## src/rtl/fifo_stream_reader_pkg.sv

```systemverilog
// Shared types and constants for the FIFO-to-stream burst reader.
package fifo_stream_reader_pkg;

  typedef enum logic [1:0] {
    StIdle  = 2'd0,
    StRead  = 2'd1,
    StFlush = 2'd2
  } state_e;

  localparam int unsigned BufDepth = 4;
  localparam int unsigned BufPtrW  = $clog2(BufDepth);
  // One extra bit so a full buffer (count == BufDepth) is representable.
  localparam int unsigned BufCntW  = BufPtrW + 1;

endpackage

```

## src/rtl/fifo_stream_reader_buf.sv

```systemverilog
// Small circular output buffer holding stream words and their last flags.
module fifo_stream_reader_buf
  import fifo_stream_reader_pkg::*;
#(
  parameter int unsigned pDATA_WIDTH = 16
) (
  input  logic                   i_clk,
  input  logic                   i_rst,
  input  logic                   i_clear,
  input  logic                   i_push,
  input  logic [pDATA_WIDTH-1:0] i_push_data,
  input  logic                   i_push_last,
  input  logic                   i_pop,
  output logic [BufCntW-1:0]     o_occupancy,
  output logic                   o_valid,
  output logic [pDATA_WIDTH-1:0] o_data,
  output logic                   o_last
);

  logic [pDATA_WIDTH-1:0] r_data [BufDepth];
  logic [BufDepth-1:0]    r_last;
  logic [BufPtrW-1:0]     r_wptr;
  logic [BufPtrW-1:0]     r_rptr;
  logic [BufCntW-1:0]     r_count;
  logic                   w_push;
  logic                   w_pop;

  assign w_pop  = i_pop && (r_count != '0);
  assign w_push = i_push && (r_count != BufCntW'(BufDepth));

  always_ff @(posedge i_clk or posedge i_rst) begin
    if (i_rst) begin
      for (int i = 0; i < BufDepth; i++) r_data[i] <= '0;
      r_last  <= '0;
      r_wptr  <= '0;
      r_rptr  <= '0;
      r_count <= '0;
    end else if (i_clear) begin
      r_wptr  <= '0;
      r_rptr  <= '0;
      r_count <= '0;
    end else begin
      if (w_push) begin
        r_data[r_wptr] <= i_push_data;
        r_last[r_wptr] <= i_push_last;
        r_wptr         <= r_wptr + BufPtrW'(1);
      end
      if (w_pop) r_rptr <= r_rptr + BufPtrW'(1);
      case ({w_push, w_pop})
        2'b10:   r_count <= r_count + BufCntW'(1);
        2'b01:   r_count <= r_count - BufCntW'(1);
        default: r_count <= r_count;
      endcase
    end
  end

  assign o_occupancy = r_count;
  assign o_valid     = (r_count != '0);
  // Zero the outputs while empty so stale words never leak onto the stream.
  assign o_data      = o_valid ? r_data[r_rptr] : '0;
  assign o_last      = o_valid && r_last[r_rptr];

endmodule

```

## src/rtl/fifo_stream_reader.sv

```systemverilog
// Reads bursts from a fifo_sync read port and streams them out over valid/ready.
// Define FIFO_STREAM_READER_STATS_EN to add stall/starve cycle counters.
module fifo_stream_reader
  import fifo_stream_reader_pkg::*;
#(
  parameter int unsigned pDATA_WIDTH = 16,
  parameter bit          pFWFT       = 1'b0
) (
  input  logic                   i_clk,
  input  logic                   i_rst,
  output logic                   o_fifo_ren,
  input  logic [pDATA_WIDTH-1:0] i_fifo_rdata,
  input  logic                   i_fifo_empty,
  input  logic                   i_start,
  input  logic [15:0]            i_burst_len,
  input  logic                   i_abort,
  output logic                   o_m_valid,
  input  logic                   i_m_ready,
  output logic [pDATA_WIDTH-1:0] o_m_data,
  output logic                   o_m_last,
  output logic                   o_busy,
  output logic                   o_done,
  output logic [15:0]            o_words_sent
`ifdef FIFO_STREAM_READER_STATS_EN
  ,
  output logic [31:0]            o_stall_cycles,
  output logic [31:0]            o_starve_cycles
`endif
);

  state_e       r_state;
  logic [15:0]  r_len;
  logic [15:0]  r_issued;
  logic         r_inflight;
  logic         r_inflight_last;
  logic         r_done;
  logic [15:0]  r_words_sent;

  logic [BufCntW-1:0] w_occ;
  logic               w_buf_valid;
  logic               w_buf_last;
  logic               w_inflight;
  logic               w_start_ok;
  logic               w_abort;
  logic               w_ren;
  logic               w_ren_last;
  logic               w_push;
  logic               w_push_last;
  logic               w_pop;
  logic               w_drained;

  assign w_start_ok = (r_state == StIdle) && i_start && !i_abort && (i_burst_len != '0);
  assign w_abort    = i_abort && (r_state != StIdle);
  assign w_inflight = pFWFT ? 1'b0 : r_inflight;

  // A read is only issued when its word is guaranteed a buffer slot on arrival.
  assign w_ren = (r_state == StRead) && !i_fifo_empty && !i_abort && (r_issued < r_len) &&
                 ((w_occ + BufCntW'(w_inflight)) < BufCntW'(BufDepth));
  assign w_ren_last = (r_issued == r_len - 16'd1);

  assign w_push      = (pFWFT ? w_ren : r_inflight) && !i_abort;
  assign w_push_last = pFWFT ? w_ren_last : r_inflight_last;
  assign w_pop       = w_buf_valid && i_m_ready;
  assign w_drained   = !w_push && ((w_occ == '0) || ((w_occ == BufCntW'(1)) && w_pop));

  always_ff @(posedge i_clk or posedge i_rst) begin
    if (i_rst) begin
      r_state         <= StIdle;
      r_len           <= '0;
      r_issued        <= '0;
      r_inflight      <= 1'b0;
      r_inflight_last <= 1'b0;
      r_done          <= 1'b0;
      r_words_sent    <= '0;
    end else begin
      r_done          <= 1'b0;
      r_inflight      <= !pFWFT && w_ren;
      r_inflight_last <= w_ren_last;
      if (w_ren) r_issued <= r_issued + 16'd1;
      if (w_pop) r_words_sent <= r_words_sent + 16'd1;
      unique case (r_state)
        StIdle: begin
          if (w_start_ok) begin
            r_state      <= StRead;
            r_len        <= i_burst_len;
            r_issued     <= '0;
            r_words_sent <= '0;
          end
        end
        StRead, StFlush: begin
          if (w_abort) begin
            r_state    <= StIdle;
            r_done     <= 1'b1;
            r_inflight <= 1'b0;
          end else if ((r_issued == r_len) && w_drained) begin
            r_state <= StIdle;
            r_done  <= 1'b1;
          end else if (r_issued == r_len) begin
            r_state <= StFlush;
          end
        end
        default: r_state <= StIdle;
      endcase
    end
  end

  fifo_stream_reader_buf #(
    .pDATA_WIDTH(pDATA_WIDTH)
  ) u_buf (
    .i_clk      (i_clk),
    .i_rst      (i_rst),
    .i_clear    (w_abort),
    .i_push     (w_push),
    .i_push_data(i_fifo_rdata),
    .i_push_last(w_push_last),
    .i_pop      (w_pop),
    .o_occupancy(w_occ),
    .o_valid    (w_buf_valid),
    .o_data     (o_m_data),
    .o_last     (w_buf_last)
  );

  assign o_fifo_ren   = w_ren;
  assign o_m_valid    = w_buf_valid;
  assign o_m_last     = w_buf_last;
  assign o_busy       = (r_state != StIdle);
  assign o_done       = r_done;
  assign o_words_sent = r_words_sent;

`ifdef FIFO_STREAM_READER_STATS_EN
  logic [31:0] r_stall_cycles;
  logic [31:0] r_starve_cycles;

  always_ff @(posedge i_clk or posedge i_rst) begin
    if (i_rst) begin
      r_stall_cycles  <= '0;
      r_starve_cycles <= '0;
    end else if (w_start_ok) begin
      r_stall_cycles  <= '0;
      r_starve_cycles <= '0;
    end else begin
      if (w_buf_valid && !i_m_ready && (r_stall_cycles != '1)) begin
        r_stall_cycles <= r_stall_cycles + 32'd1;
      end
      if ((r_state == StRead) && i_fifo_empty && (w_occ == '0) && (r_starve_cycles != '1)) begin
        r_starve_cycles <= r_starve_cycles + 32'd1;
      end
    end
  end

  assign o_stall_cycles  = r_stall_cycles;
  assign o_starve_cycles = r_starve_cycles;
`endif

endmodule

```

## config.mk

```make
export PLATFORM = asap7
export DESIGN_NAME = fifo_stream_reader
export DESIGN_NICKNAME = d
export VERILOG_FILES = /design/src/rtl/fifo_stream_reader_pkg.sv /design/src/rtl/fifo_stream_reader_buf.sv /design/src/rtl/fifo_stream_reader.sv
export SDC_FILE = /design/constraint.sdc
export NUM_CORES = 1
export LEC_CHECK = 0
export BUFFER_PORTS_ARGS = -buffer_cell BUFx2_ASAP7_75t_R
export CORE_ASPECT_RATIO = 0.5
export CORE_MARGIN = 2
export CORE_UTILIZATION = 45
export CORNER = WC
export DETAILED_ROUTE_END_ITERATION = 16
export HOLD_SLACK_MARGIN = 6.0
export PLACE_DENSITY = 0.65
export SYNTH_ARGS = -nofsm -noshare
export SYNTH_HDL_FRONTEND = slang
export SYNTH_SLANG_ARGS = --single-unit
```

## constraint.sdc

```tcl
# times in ps, capacitances in fF
create_clock -name i_clk -period 900 [get_ports i_clk]
set_input_delay 135 -clock i_clk [delete_from_list [all_inputs] [get_ports i_clk]]
set_output_delay 135 -clock i_clk [all_outputs]
set_load 2 [all_outputs]
```

## asap7_excerpts/config.mk

```make
# From asap7/config.mk (excerpt)
# The design's config.mk overrides what is set with ?=.
export DONT_USE_CELLS          = *x1p*_ASAP7* *xp*_ASAP7*
export DONT_USE_CELLS          += SDF* ICG*
export IO_PLACER_H             ?= M4
export IO_PLACER_V             ?= M5
export MIN_ROUTING_LAYER       ?= M2
export MIN_CLK_ROUTING_LAYER   ?= M4
export MAX_ROUTING_LAYER       ?= M7
```

## asap7_excerpts/tech.lef

```lef
# From asap7/lef/asap7_tech_1x_201209.lef (excerpt)
LAYER M1
  TYPE ROUTING ;
  DIRECTION VERTICAL ;
  PITCH 0.036 ;
  WIDTH 0.018 ;
END M1
LAYER M2
  TYPE ROUTING ;
  DIRECTION HORIZONTAL ;
  WIDTH 0.018 ;
  PITCH 0.045 0.036 ;
END M2
LAYER M3
  TYPE ROUTING ;
  DIRECTION VERTICAL ;
  PITCH 0.036 ;
  WIDTH 0.018 ;
END M3
LAYER M4
  TYPE ROUTING ;
  DIRECTION HORIZONTAL ;
  PITCH 0.048 ;
  WIDTH 0.024 ;
END M4
LAYER M5
  TYPE ROUTING ;
  DIRECTION VERTICAL ;
  PITCH 0.048 ;
  WIDTH 0.024 ;
END M5
LAYER M6
  TYPE ROUTING ;
  DIRECTION HORIZONTAL ;
  PITCH 0.064 ;
  WIDTH 0.032 ;
END M6
LAYER M7
  TYPE ROUTING ;
  DIRECTION VERTICAL ;
  PITCH 0.064 ;
  WIDTH 0.032 ;
  TYPE ROUTING ;
  DIRECTION VERTICAL ;
END M7
# From asap7/lef/asap7sc7p5t_28_R_1x_220121a.lef (excerpt)
SITE asap7sc7p5t
  CLASS CORE ;
  SIZE 0.054 BY 0.270 ;
END asap7sc7p5t
```

## asap7_excerpts/setRC.tcl

```tcl
# From asap7/setRC.tcl (excerpt)
# Resistance in kohm and capacitance in fF, per um of wire. Final timing uses extracted values instead.
set_layer_rc -layer M2 -resistance 4.62311E-02 -capacitance 1.84542E-01
set_layer_rc -layer M3 -resistance 3.63251E-02 -capacitance 1.53955E-01
set_layer_rc -layer M4 -resistance 2.03083E-02 -capacitance 1.89434E-01
set_layer_rc -layer M5 -resistance 1.93005E-02 -capacitance 1.71593E-01
set_layer_rc -layer M6 -resistance 1.18619E-02 -capacitance 1.76146E-01
set_layer_rc -layer M7 -resistance 1.25311E-02 -capacitance 1.47030E-01
set_wire_rc -signal -resistance 3.23151E-02 -capacitance 1.73323E-01
set_wire_rc -clock -resistance 5.13971E-02 -capacitance 1.44549E-01
```

## asap7_excerpts/cells.lib

```liberty
/* Excerpt of the cell library that the flow read, with its values unchanged. Cells: for some kinds
   of gate, the type with the most instances after synthesis. It also covers part of the worst setup
   path after layout. Some of that path's arcs have their delay table, with only the index points
   near the path's slews and loads. Where several tables fit an arc's edges, the slowest sets its
   delay; tables that set no delay on this path are left out. All files have the units and
   conditions of the first. Other cells, attributes and tables are omitted. */
/* asap7/lib/NLDM/asap7sc7p5t_INVBUF_RVT_SS_nldm_220122.lib.gz */
library (asap7sc7p5t_INVBUF_RVT_SS_nldm_211120) {
  delay_model : table_lookup;
  capacitive_load_unit (1,ff);
  leakage_power_unit : "1pW";
  time_unit : "1ps";
  voltage_unit : "1V";
  nom_temperature : 100;
  nom_voltage : 0.63;
  operating_conditions (PVT_0P63V_100C) {
    process : 1;
    temperature : 100;
    voltage : 0.63;
  }
  lu_table_template (delay_template_7x7_x1) {
    variable_1 : input_net_transition;
    variable_2 : total_output_net_capacitance;
  }
  cell (BUFx2_ASAP7_75t_R) {
    area : 0.0729;
    pin (Y) {
      direction : output;
      function : "A";
      timing () {
        related_pin : "A";
        timing_sense : positive_unate;
        timing_type : combinational;
        cell_fall (delay_template_7x7_x1) {
          index_1 ("5, 10, 20");
          index_2 ("1.44, 2.88");
          values ( \
            "27.6902, 32.3373", \
            "29.3422, 33.9744", \
            "32.9584, 37.607" \
          );
        }
      }
    }
    pin (A) {
      direction : input;
      capacitance : 0.5065;
      rise_capacitance : 0.5065;
      fall_capacitance : 0.506375;
    }
  }
  cell (INVx1_ASAP7_75t_R) {
    area : 0.04374;
    pin (Y) {
      direction : output;
      function : "!A";
      timing () {
        related_pin : "A";
        timing_sense : negative_unate;
        timing_type : combinational;
        cell_fall (delay_template_7x7_x1) {
          index_1 ("160, 320");
          index_2 ("11.52, 23.04");
          values ( \
            "119.795, 176.055", \
            "166.354, 236.966" \
          );
        }
      }
    }
    pin (A) {
      direction : input;
      capacitance : 0.578766;
      rise_capacitance : 0.578766;
      fall_capacitance : 0.578112;
    }
  }
}
/* asap7/lib/NLDM/asap7sc7p5t_OA_RVT_SS_nldm_211120.lib.gz */
library (asap7sc7p5t_OA_RVT_SS_nldm_211120) {
  lu_table_template (delay_template_7x7_x1) {
    variable_1 : input_net_transition;
    variable_2 : total_output_net_capacitance;
  }
  cell (OA211x2_ASAP7_75t_R) {
    area : 0.11664;
    pin (Y) {
      direction : output;
      function : "(A1 * B * C) + (A2 * B * C)";
      timing () {
        related_pin : "C";
        timing_sense : positive_unate;
        timing_type : combinational;
        when : "(A1 * A2 * B)";
        cell_fall (delay_template_7x7_x1) {
          index_1 ("160, 320");
          index_2 ("1.44, 2.88");
          values ( \
            "109.168, 115.834", \
            "146.833, 154.321" \
          );
        }
      }
    }
    pin (A1) {
      direction : input;
      capacitance : 0.452518;
      rise_capacitance : 0.450054;
      fall_capacitance : 0.452518;
    }
    pin (A2) {
      direction : input;
      capacitance : 0.481403;
      rise_capacitance : 0.481403;
      fall_capacitance : 0.480953;
    }
    pin (B) {
      direction : input;
      capacitance : 0.364942;
      rise_capacitance : 0.364942;
      fall_capacitance : 0.359935;
    }
    pin (C) {
      direction : input;
      capacitance : 0.375156;
      rise_capacitance : 0.375156;
      fall_capacitance : 0.368269;
    }
  }
  cell (OA21x2_ASAP7_75t_R) {
    area : 0.10206;
    leakage_power () {
      value : 2495.68;
    }
    pin (Y) {
      direction : output;
      function : "(A1 * B) + (A2 * B)";
      timing () {
        related_pin : "A1";
        timing_sense : positive_unate;
        timing_type : combinational;
        cell_fall (delay_template_7x7_x1) {
          index_1 ("20, 40");
          index_2 ("1.44, 2.88");
          values ( \
            "39.8877, 45.1951", \
            "44.634, 49.9064" \
          );
        }
      }
    }
    pin (A1) {
      direction : input;
      capacitance : 0.513005;
      rise_capacitance : 0.508331;
      fall_capacitance : 0.513005;
    }
    pin (A2) {
      direction : input;
      capacitance : 0.542924;
      rise_capacitance : 0.542924;
      fall_capacitance : 0.542145;
    }
    pin (B) {
      direction : input;
      capacitance : 0.531608;
      rise_capacitance : 0.531608;
      fall_capacitance : 0.525547;
    }
  }
}
/* asap7/lib/NLDM/asap7sc7p5t_SEQ_RVT_SS_nldm_220123.lib */
library (asap7sc7p5t_SEQ_RVT_SS_nldm_220123) {
  lu_table_template (delay_template_7x7) {
    variable_1 : input_net_transition;
    variable_2 : total_output_net_capacitance;
  }
  cell (DFFASRHQNx1_ASAP7_75t_R) {
    area : 0.37908;
    leakage_power () {
      value : 4004.39;
    }
    pin (QN) {
      direction : output;
      function : "IQN";
      timing () {
        related_pin : "CLK";
        timing_sense : non_unate;
        timing_type : rising_edge;
        cell_rise (delay_template_7x7) {
          index_1 ("5, 10, 20");
          index_2 ("5.76, 11.52, 23.04");
          values ( \
            "119.339, 158.132, 232.379", \
            "121.191, 159.987, 234.236", \
            "124.919, 163.711, 237.961" \
          );
        }
      }
    }
    pin (CLK) {
      direction : input;
      capacitance : 0.433982;
      rise_capacitance : 0.433982;
      fall_capacitance : 0.433396;
    }
    pin (D) {
      direction : input;
      capacitance : 0.527811;
      rise_capacitance : 0.527811;
      fall_capacitance : 0.521693;
    }
    pin (RESETN) {
      direction : input;
      capacitance : 0.704025;
      rise_capacitance : 0.704025;
      fall_capacitance : 0.701066;
    }
    pin (SETN) {
      direction : input;
      capacitance : 1.02641;
      rise_capacitance : 1.02641;
      fall_capacitance : 1.0259;
    }
    ff (IQN,IQNN) {
      clear : "!SETN";
      clocked_on : "CLK";
      next_state : "!D";
      preset : "!RESETN";
    }
  }
}
/* asap7/lib/NLDM/asap7sc7p5t_SIMPLE_RVT_SS_nldm_211120.lib.gz */
library (asap7sc7p5t_SIMPLE_RVT_SS_nldm_211120) {
  cell (NAND2x1_ASAP7_75t_R) {
    area : 0.08748;
    leakage_power () {
      value : 1019.9;
    }
    pin (Y) {
      direction : output;
      function : "(!A) + (!B)";
    }
    pin (A) {
      direction : input;
      capacitance : 0.924899;
      rise_capacitance : 0.924899;
      fall_capacitance : 0.89242;
    }
    pin (B) {
      direction : input;
      capacitance : 0.924444;
      rise_capacitance : 0.924352;
      fall_capacitance : 0.924444;
    }
  }
}
```

# ---- Cells and area after synthesis, for the excerpt's cell types
# lib_cell n total_area_um2
set synth_cell_usage {}
lappend synth_cell_usage {NAND2x1 140 12.247}
lappend synth_cell_usage {DFFASRHQNx1 128 48.522}
lappend synth_cell_usage {OA21x2 108 11.022}
lappend synth_cell_usage {INVx1 93 4.068}
lappend synth_cell_usage {BUFx2 50 3.645}
lappend synth_cell_usage {OA211x2 48 5.599}
lappend synth_cell_usage {{types not in the excerpt (27)} 199 22.132}
lappend synth_cell_usage {{all cells} 766 107.236}

# ---- Slew, load and delay along the final worst setup path
# Loads are pin plus wire capacitance. Wire resistance can move a delay away from a plain table lookup.
dict set report layout_path_start {
  path_kind {register -> output}
  launch_clock_arrival_ps 111.5
}
# lib_cell arc edge_in_out wire_delay_in_ps in_slew_ps output_load_fF arc_delay_ps out_arrival_ps
set layout_arcs {}
lappend layout_arcs {DFFASRHQNx1 {CLK to QN} {rise to rise} 0.0 17.5 13.34 173.9 285.4}
lappend layout_arcs {INVx1 {A to Y} {rise to fall} 0.5 211.7 12.60 139.7 425.6}
lappend layout_arcs {OA211x2 {C to Y} {fall to fall} 2.3 170.0 0.66 107.9 535.8}
lappend layout_arcs {OA21x2 {A1 to Y} {fall to fall} 0.1 25.4 1.03 39.6 575.5}
lappend layout_arcs {BUFx2 {A to Y} {fall to fall} 0.1 18.2 2.20 34.6 610.3}
dict set report layout_path_end {
  t_arrival_ps 610.6
  required_ps 765.0
  path_slack_ps 154.4
}

==> key figures <==
STA
  – Final count of pins violating max slew: 0
  – Slew HR: 0.2536
  – Tcrit/Tclk final: 0.8284
  – Final Skew: 9.689 ps
  – Slew @ Worst Pin: 238.9 ps
  – Setup TNS: 0 ps
  – Final Critical Period: 745.6 ps
  – Unrepaired setup endpoints after global routing: false
  – Setup Viol. Count Final: 0
  – Final Hold Fails: 0
  – Maximum clock frequency: 1341 MHz

CTS
  – Reg clk slew, reported paths: 18 ps
  – Clock Path Buffers: 2
  – Htree depth: 4
  – Post-CTS Setup Inserts: 0
  – Clk sinks: 128
  – Post-CTS Hold Fix Bufs: 0
  – Clock latency on the worst-skew pair: 114 ps
  – Root Driver: BUFx8
  – Post-CTS resize count: 0
  – Num CTS Buffers: 17
  – CTS tree: built

Global route
  – First-pass GRT wire length: 3348 um
  – Overflow left after global routing: 0
  – GRT Overall Usage: 0.06610
  – Vias in the first global route: 6,604
  – Largest net degree at the start of global routing: 73

Synth
  – Area share of the largest cell type after synthesis: 0.4525
  – Primary FF master, synth: DFFASRHQNx1
  – Syn. warnings: 1
  – Syn Area/Cell: 0.1400 um2
  – Yosys reg bits: 128
  – Synth cell count leaders: NAND2x1 (140), DFFASRHQNx1 (128), OA21x2 (108)
  – Largest cells by area after synthesis: DFFASRHQNx1 (45%), NAND2x1 (11%), OA21x2 (10%), OA211x2 (5.2%), INVx1 (3.8%)
  – Gate Count Post-Synth: 766
  – Count leader, synth: NAND2x1
  – Leading area contributor after synthesis: DFFASRHQNx1
  – Synthesized area: 107.2 um2
  – Seq/Total Area, Yosys: 0.4525
  – Share of synthesized registers carrying an async set or reset: 1.000
  – Netlist cell types: 33

Placed design
  – GP Congestion: 0.5581
  – Placed cell areas: 117.4 um2
  – Port Buffer Count: 74
  – Hpwl dp: 1460 um

Finish
  – Share of layout cells above drive strength 1: 0.3529
  – Ant. Diodes: 0
  – # nets final: 981
  – Design Area, Final: 124.6 um2
  – Area Overhead vs Synth: 16.19%
  – Final Util: 0.5437

Drt
  – Vias: 7,240
  – # DRC: 0
  – Vias/cell: 7.009
  – DRT iter0 DRCs: 240
  – First-pass DRT Iterations: 3
  – Drt wl/cell: 2.030 um
  – DRT antenna net count: 0
  – Final wirelength: 2097 um

Die
  – DIE WIDTH: 25.83 um
  – Placement Rows: 39
  – Number of top-level pins: 75
  – Die height: 14.92 um
  – Die footprint: 385.3 um2
  – Core area: 229.2 um2
  – Starting Density: 0.4680

Worst setup path
  – Crit Path Class: reg2out
  – Crit. End Element: output pin
  – CP arrival: 611 ps
  – Crit path max fanout: 20
  – CP required: 765 ps
  – CP Launch Type: flop

Power and ir drop
  – P per Cell Area: 4424 nW/um2
  – Lkg Pwr: 1295 nW
  – Maximum VDD drop: 0.002633 V

Min path
  – Worst min-delay path class: in2reg

Run status
  – Status: finished, final reports clean

Run
  – Total of max-cap violations: 0
-- final cells by class --
cell class,instances,area (um2)
Fill cell,1206,104.6
Multi-Input combinational cell,490,50.61
Sequential cell,128,48.52
Clock buffer,25,6.692
Timing Repair Buffer,85,6.269
Tie cell,128,5.599
Inverter,93,4.112
Tap cell,78,2.274
Clock inverter,6,0.5249
-- worst paths after layout --
check,slack (ps),start,cells past startpoint,to
min,58,i_burst_len[3],2,r_len[3]$_DFFE_PP0P_
max,154,u_buf.r_rptr[0]$_DFFE_PP0P_,4,o_m_last
max in group asynchronous,605,i_rst,3,u_buf.r_data[41]$_DFFE_PP0P_
min in group asynchronous,73,i_rst,2,o_words_sent[0]$_DFF_PP0_
max reg2reg,230,u_buf.o_occupancy[2]$_DFFE_PP0P_,7,o_words_sent[15]$_DFF_PP0_
min reg2reg,102,u_buf.r_data[4]$_DFFE_PP0P_,2,u_buf.r_data[4]$_DFFE_PP0P_
-- worst max-delay path, stage by stage (launching register included) --
cell and delay [ps]:
DFFASRHQNx1 174, INVx1 140, OA211x2 108, OA21x2 40
BUFx2 35
-- kinds of logic (layout without fill, tap and decap cells) --
| group | Yosys count | after routing | synth area share |
|---|---|---|---|
| fa+ha+maj | 2 | 2 | 0.002447 |
| simple gates | 251 | 251 | 0.2109 |
| flops | 128 | 128 | 0.4525 |
| xor+xnor | 28 | 28 | 0.04201 |
| buf+inv | 147 | 209 | 0.07519 |
| other cells | 1 | 128 | 0.0004079 |
| compound gates | 209 | 209 | 0.2166 |
-- where the power goes --
group | switching [mW] | internal, mW | total [mW] | leakage (nW)
combinational | 0.0815 | 0.107 | 0.189 | 816
sequential | 0.0285 | 0.146 | 0.175 | 327
clock | 0.0615 | 0.125 | 0.187 | 152
-- sequential cells by signal, summed over array words and instances, names as in the netlist, 2 cells and up --
register,flops
u_buf.r_data,64
u_buf.o_occupancy,3
u_buf.r_last,4
r_state,2
r_issued,16
u_buf.r_rptr,2
u_buf.r_wptr,2
o_words_sent,16
r_len,16
-- cell usage in the layout, fill, tap and decap left out, drive strengths merged, types with 4 or more instances in the layout --
master and n:
OA21 108, AND4 13, OR3 18, XOR2 5, NAND2 140, OR5 6
OAI21 14, XNOR2 23, OR2 12, NOR2 6, OR4 10, DFFASRHQN 128
TIEHI 128, AO31 4, AND2 18, AO21 19, AND3 25, OA211 48
INV 99, BUF 110
-- metrics by stage --
stage	cells	setup slack, ps	hold slack (ps)	power [mW]
final	1033	154.4	57.82	0.5512
after global routing	1033	120.5	52.36	0.5721
after CTS	1033	141.4	52.85	0.5560
after floorplan	893	157.1	99.27	0.3341
after global placement	1002	247.2	102.7	0.3664
after detailed placement	1002	238.1	102.5	0.3684
-- metal layers --
| layer | part of all wire | routed length (um) | global-route usage | vias up |
|---|---|---|---|---|
| M6 | 0 | 0 | 0 | 0 |
| M1 | - | - | - | 2784 |
| M7 | 0 | 0 | 0 | - |
| M3 | 0.50 | 1040 | 0.1314 | 296 |
| M5 | 0.033 | 70 | 0.02237 | 0 |
| M4 | 0.063 | 132 | 0.01971 | 72 |
| M2 | 0.41 | 854 | 0.1498 | 4088 |
Power figures use the tool's default switching activity.
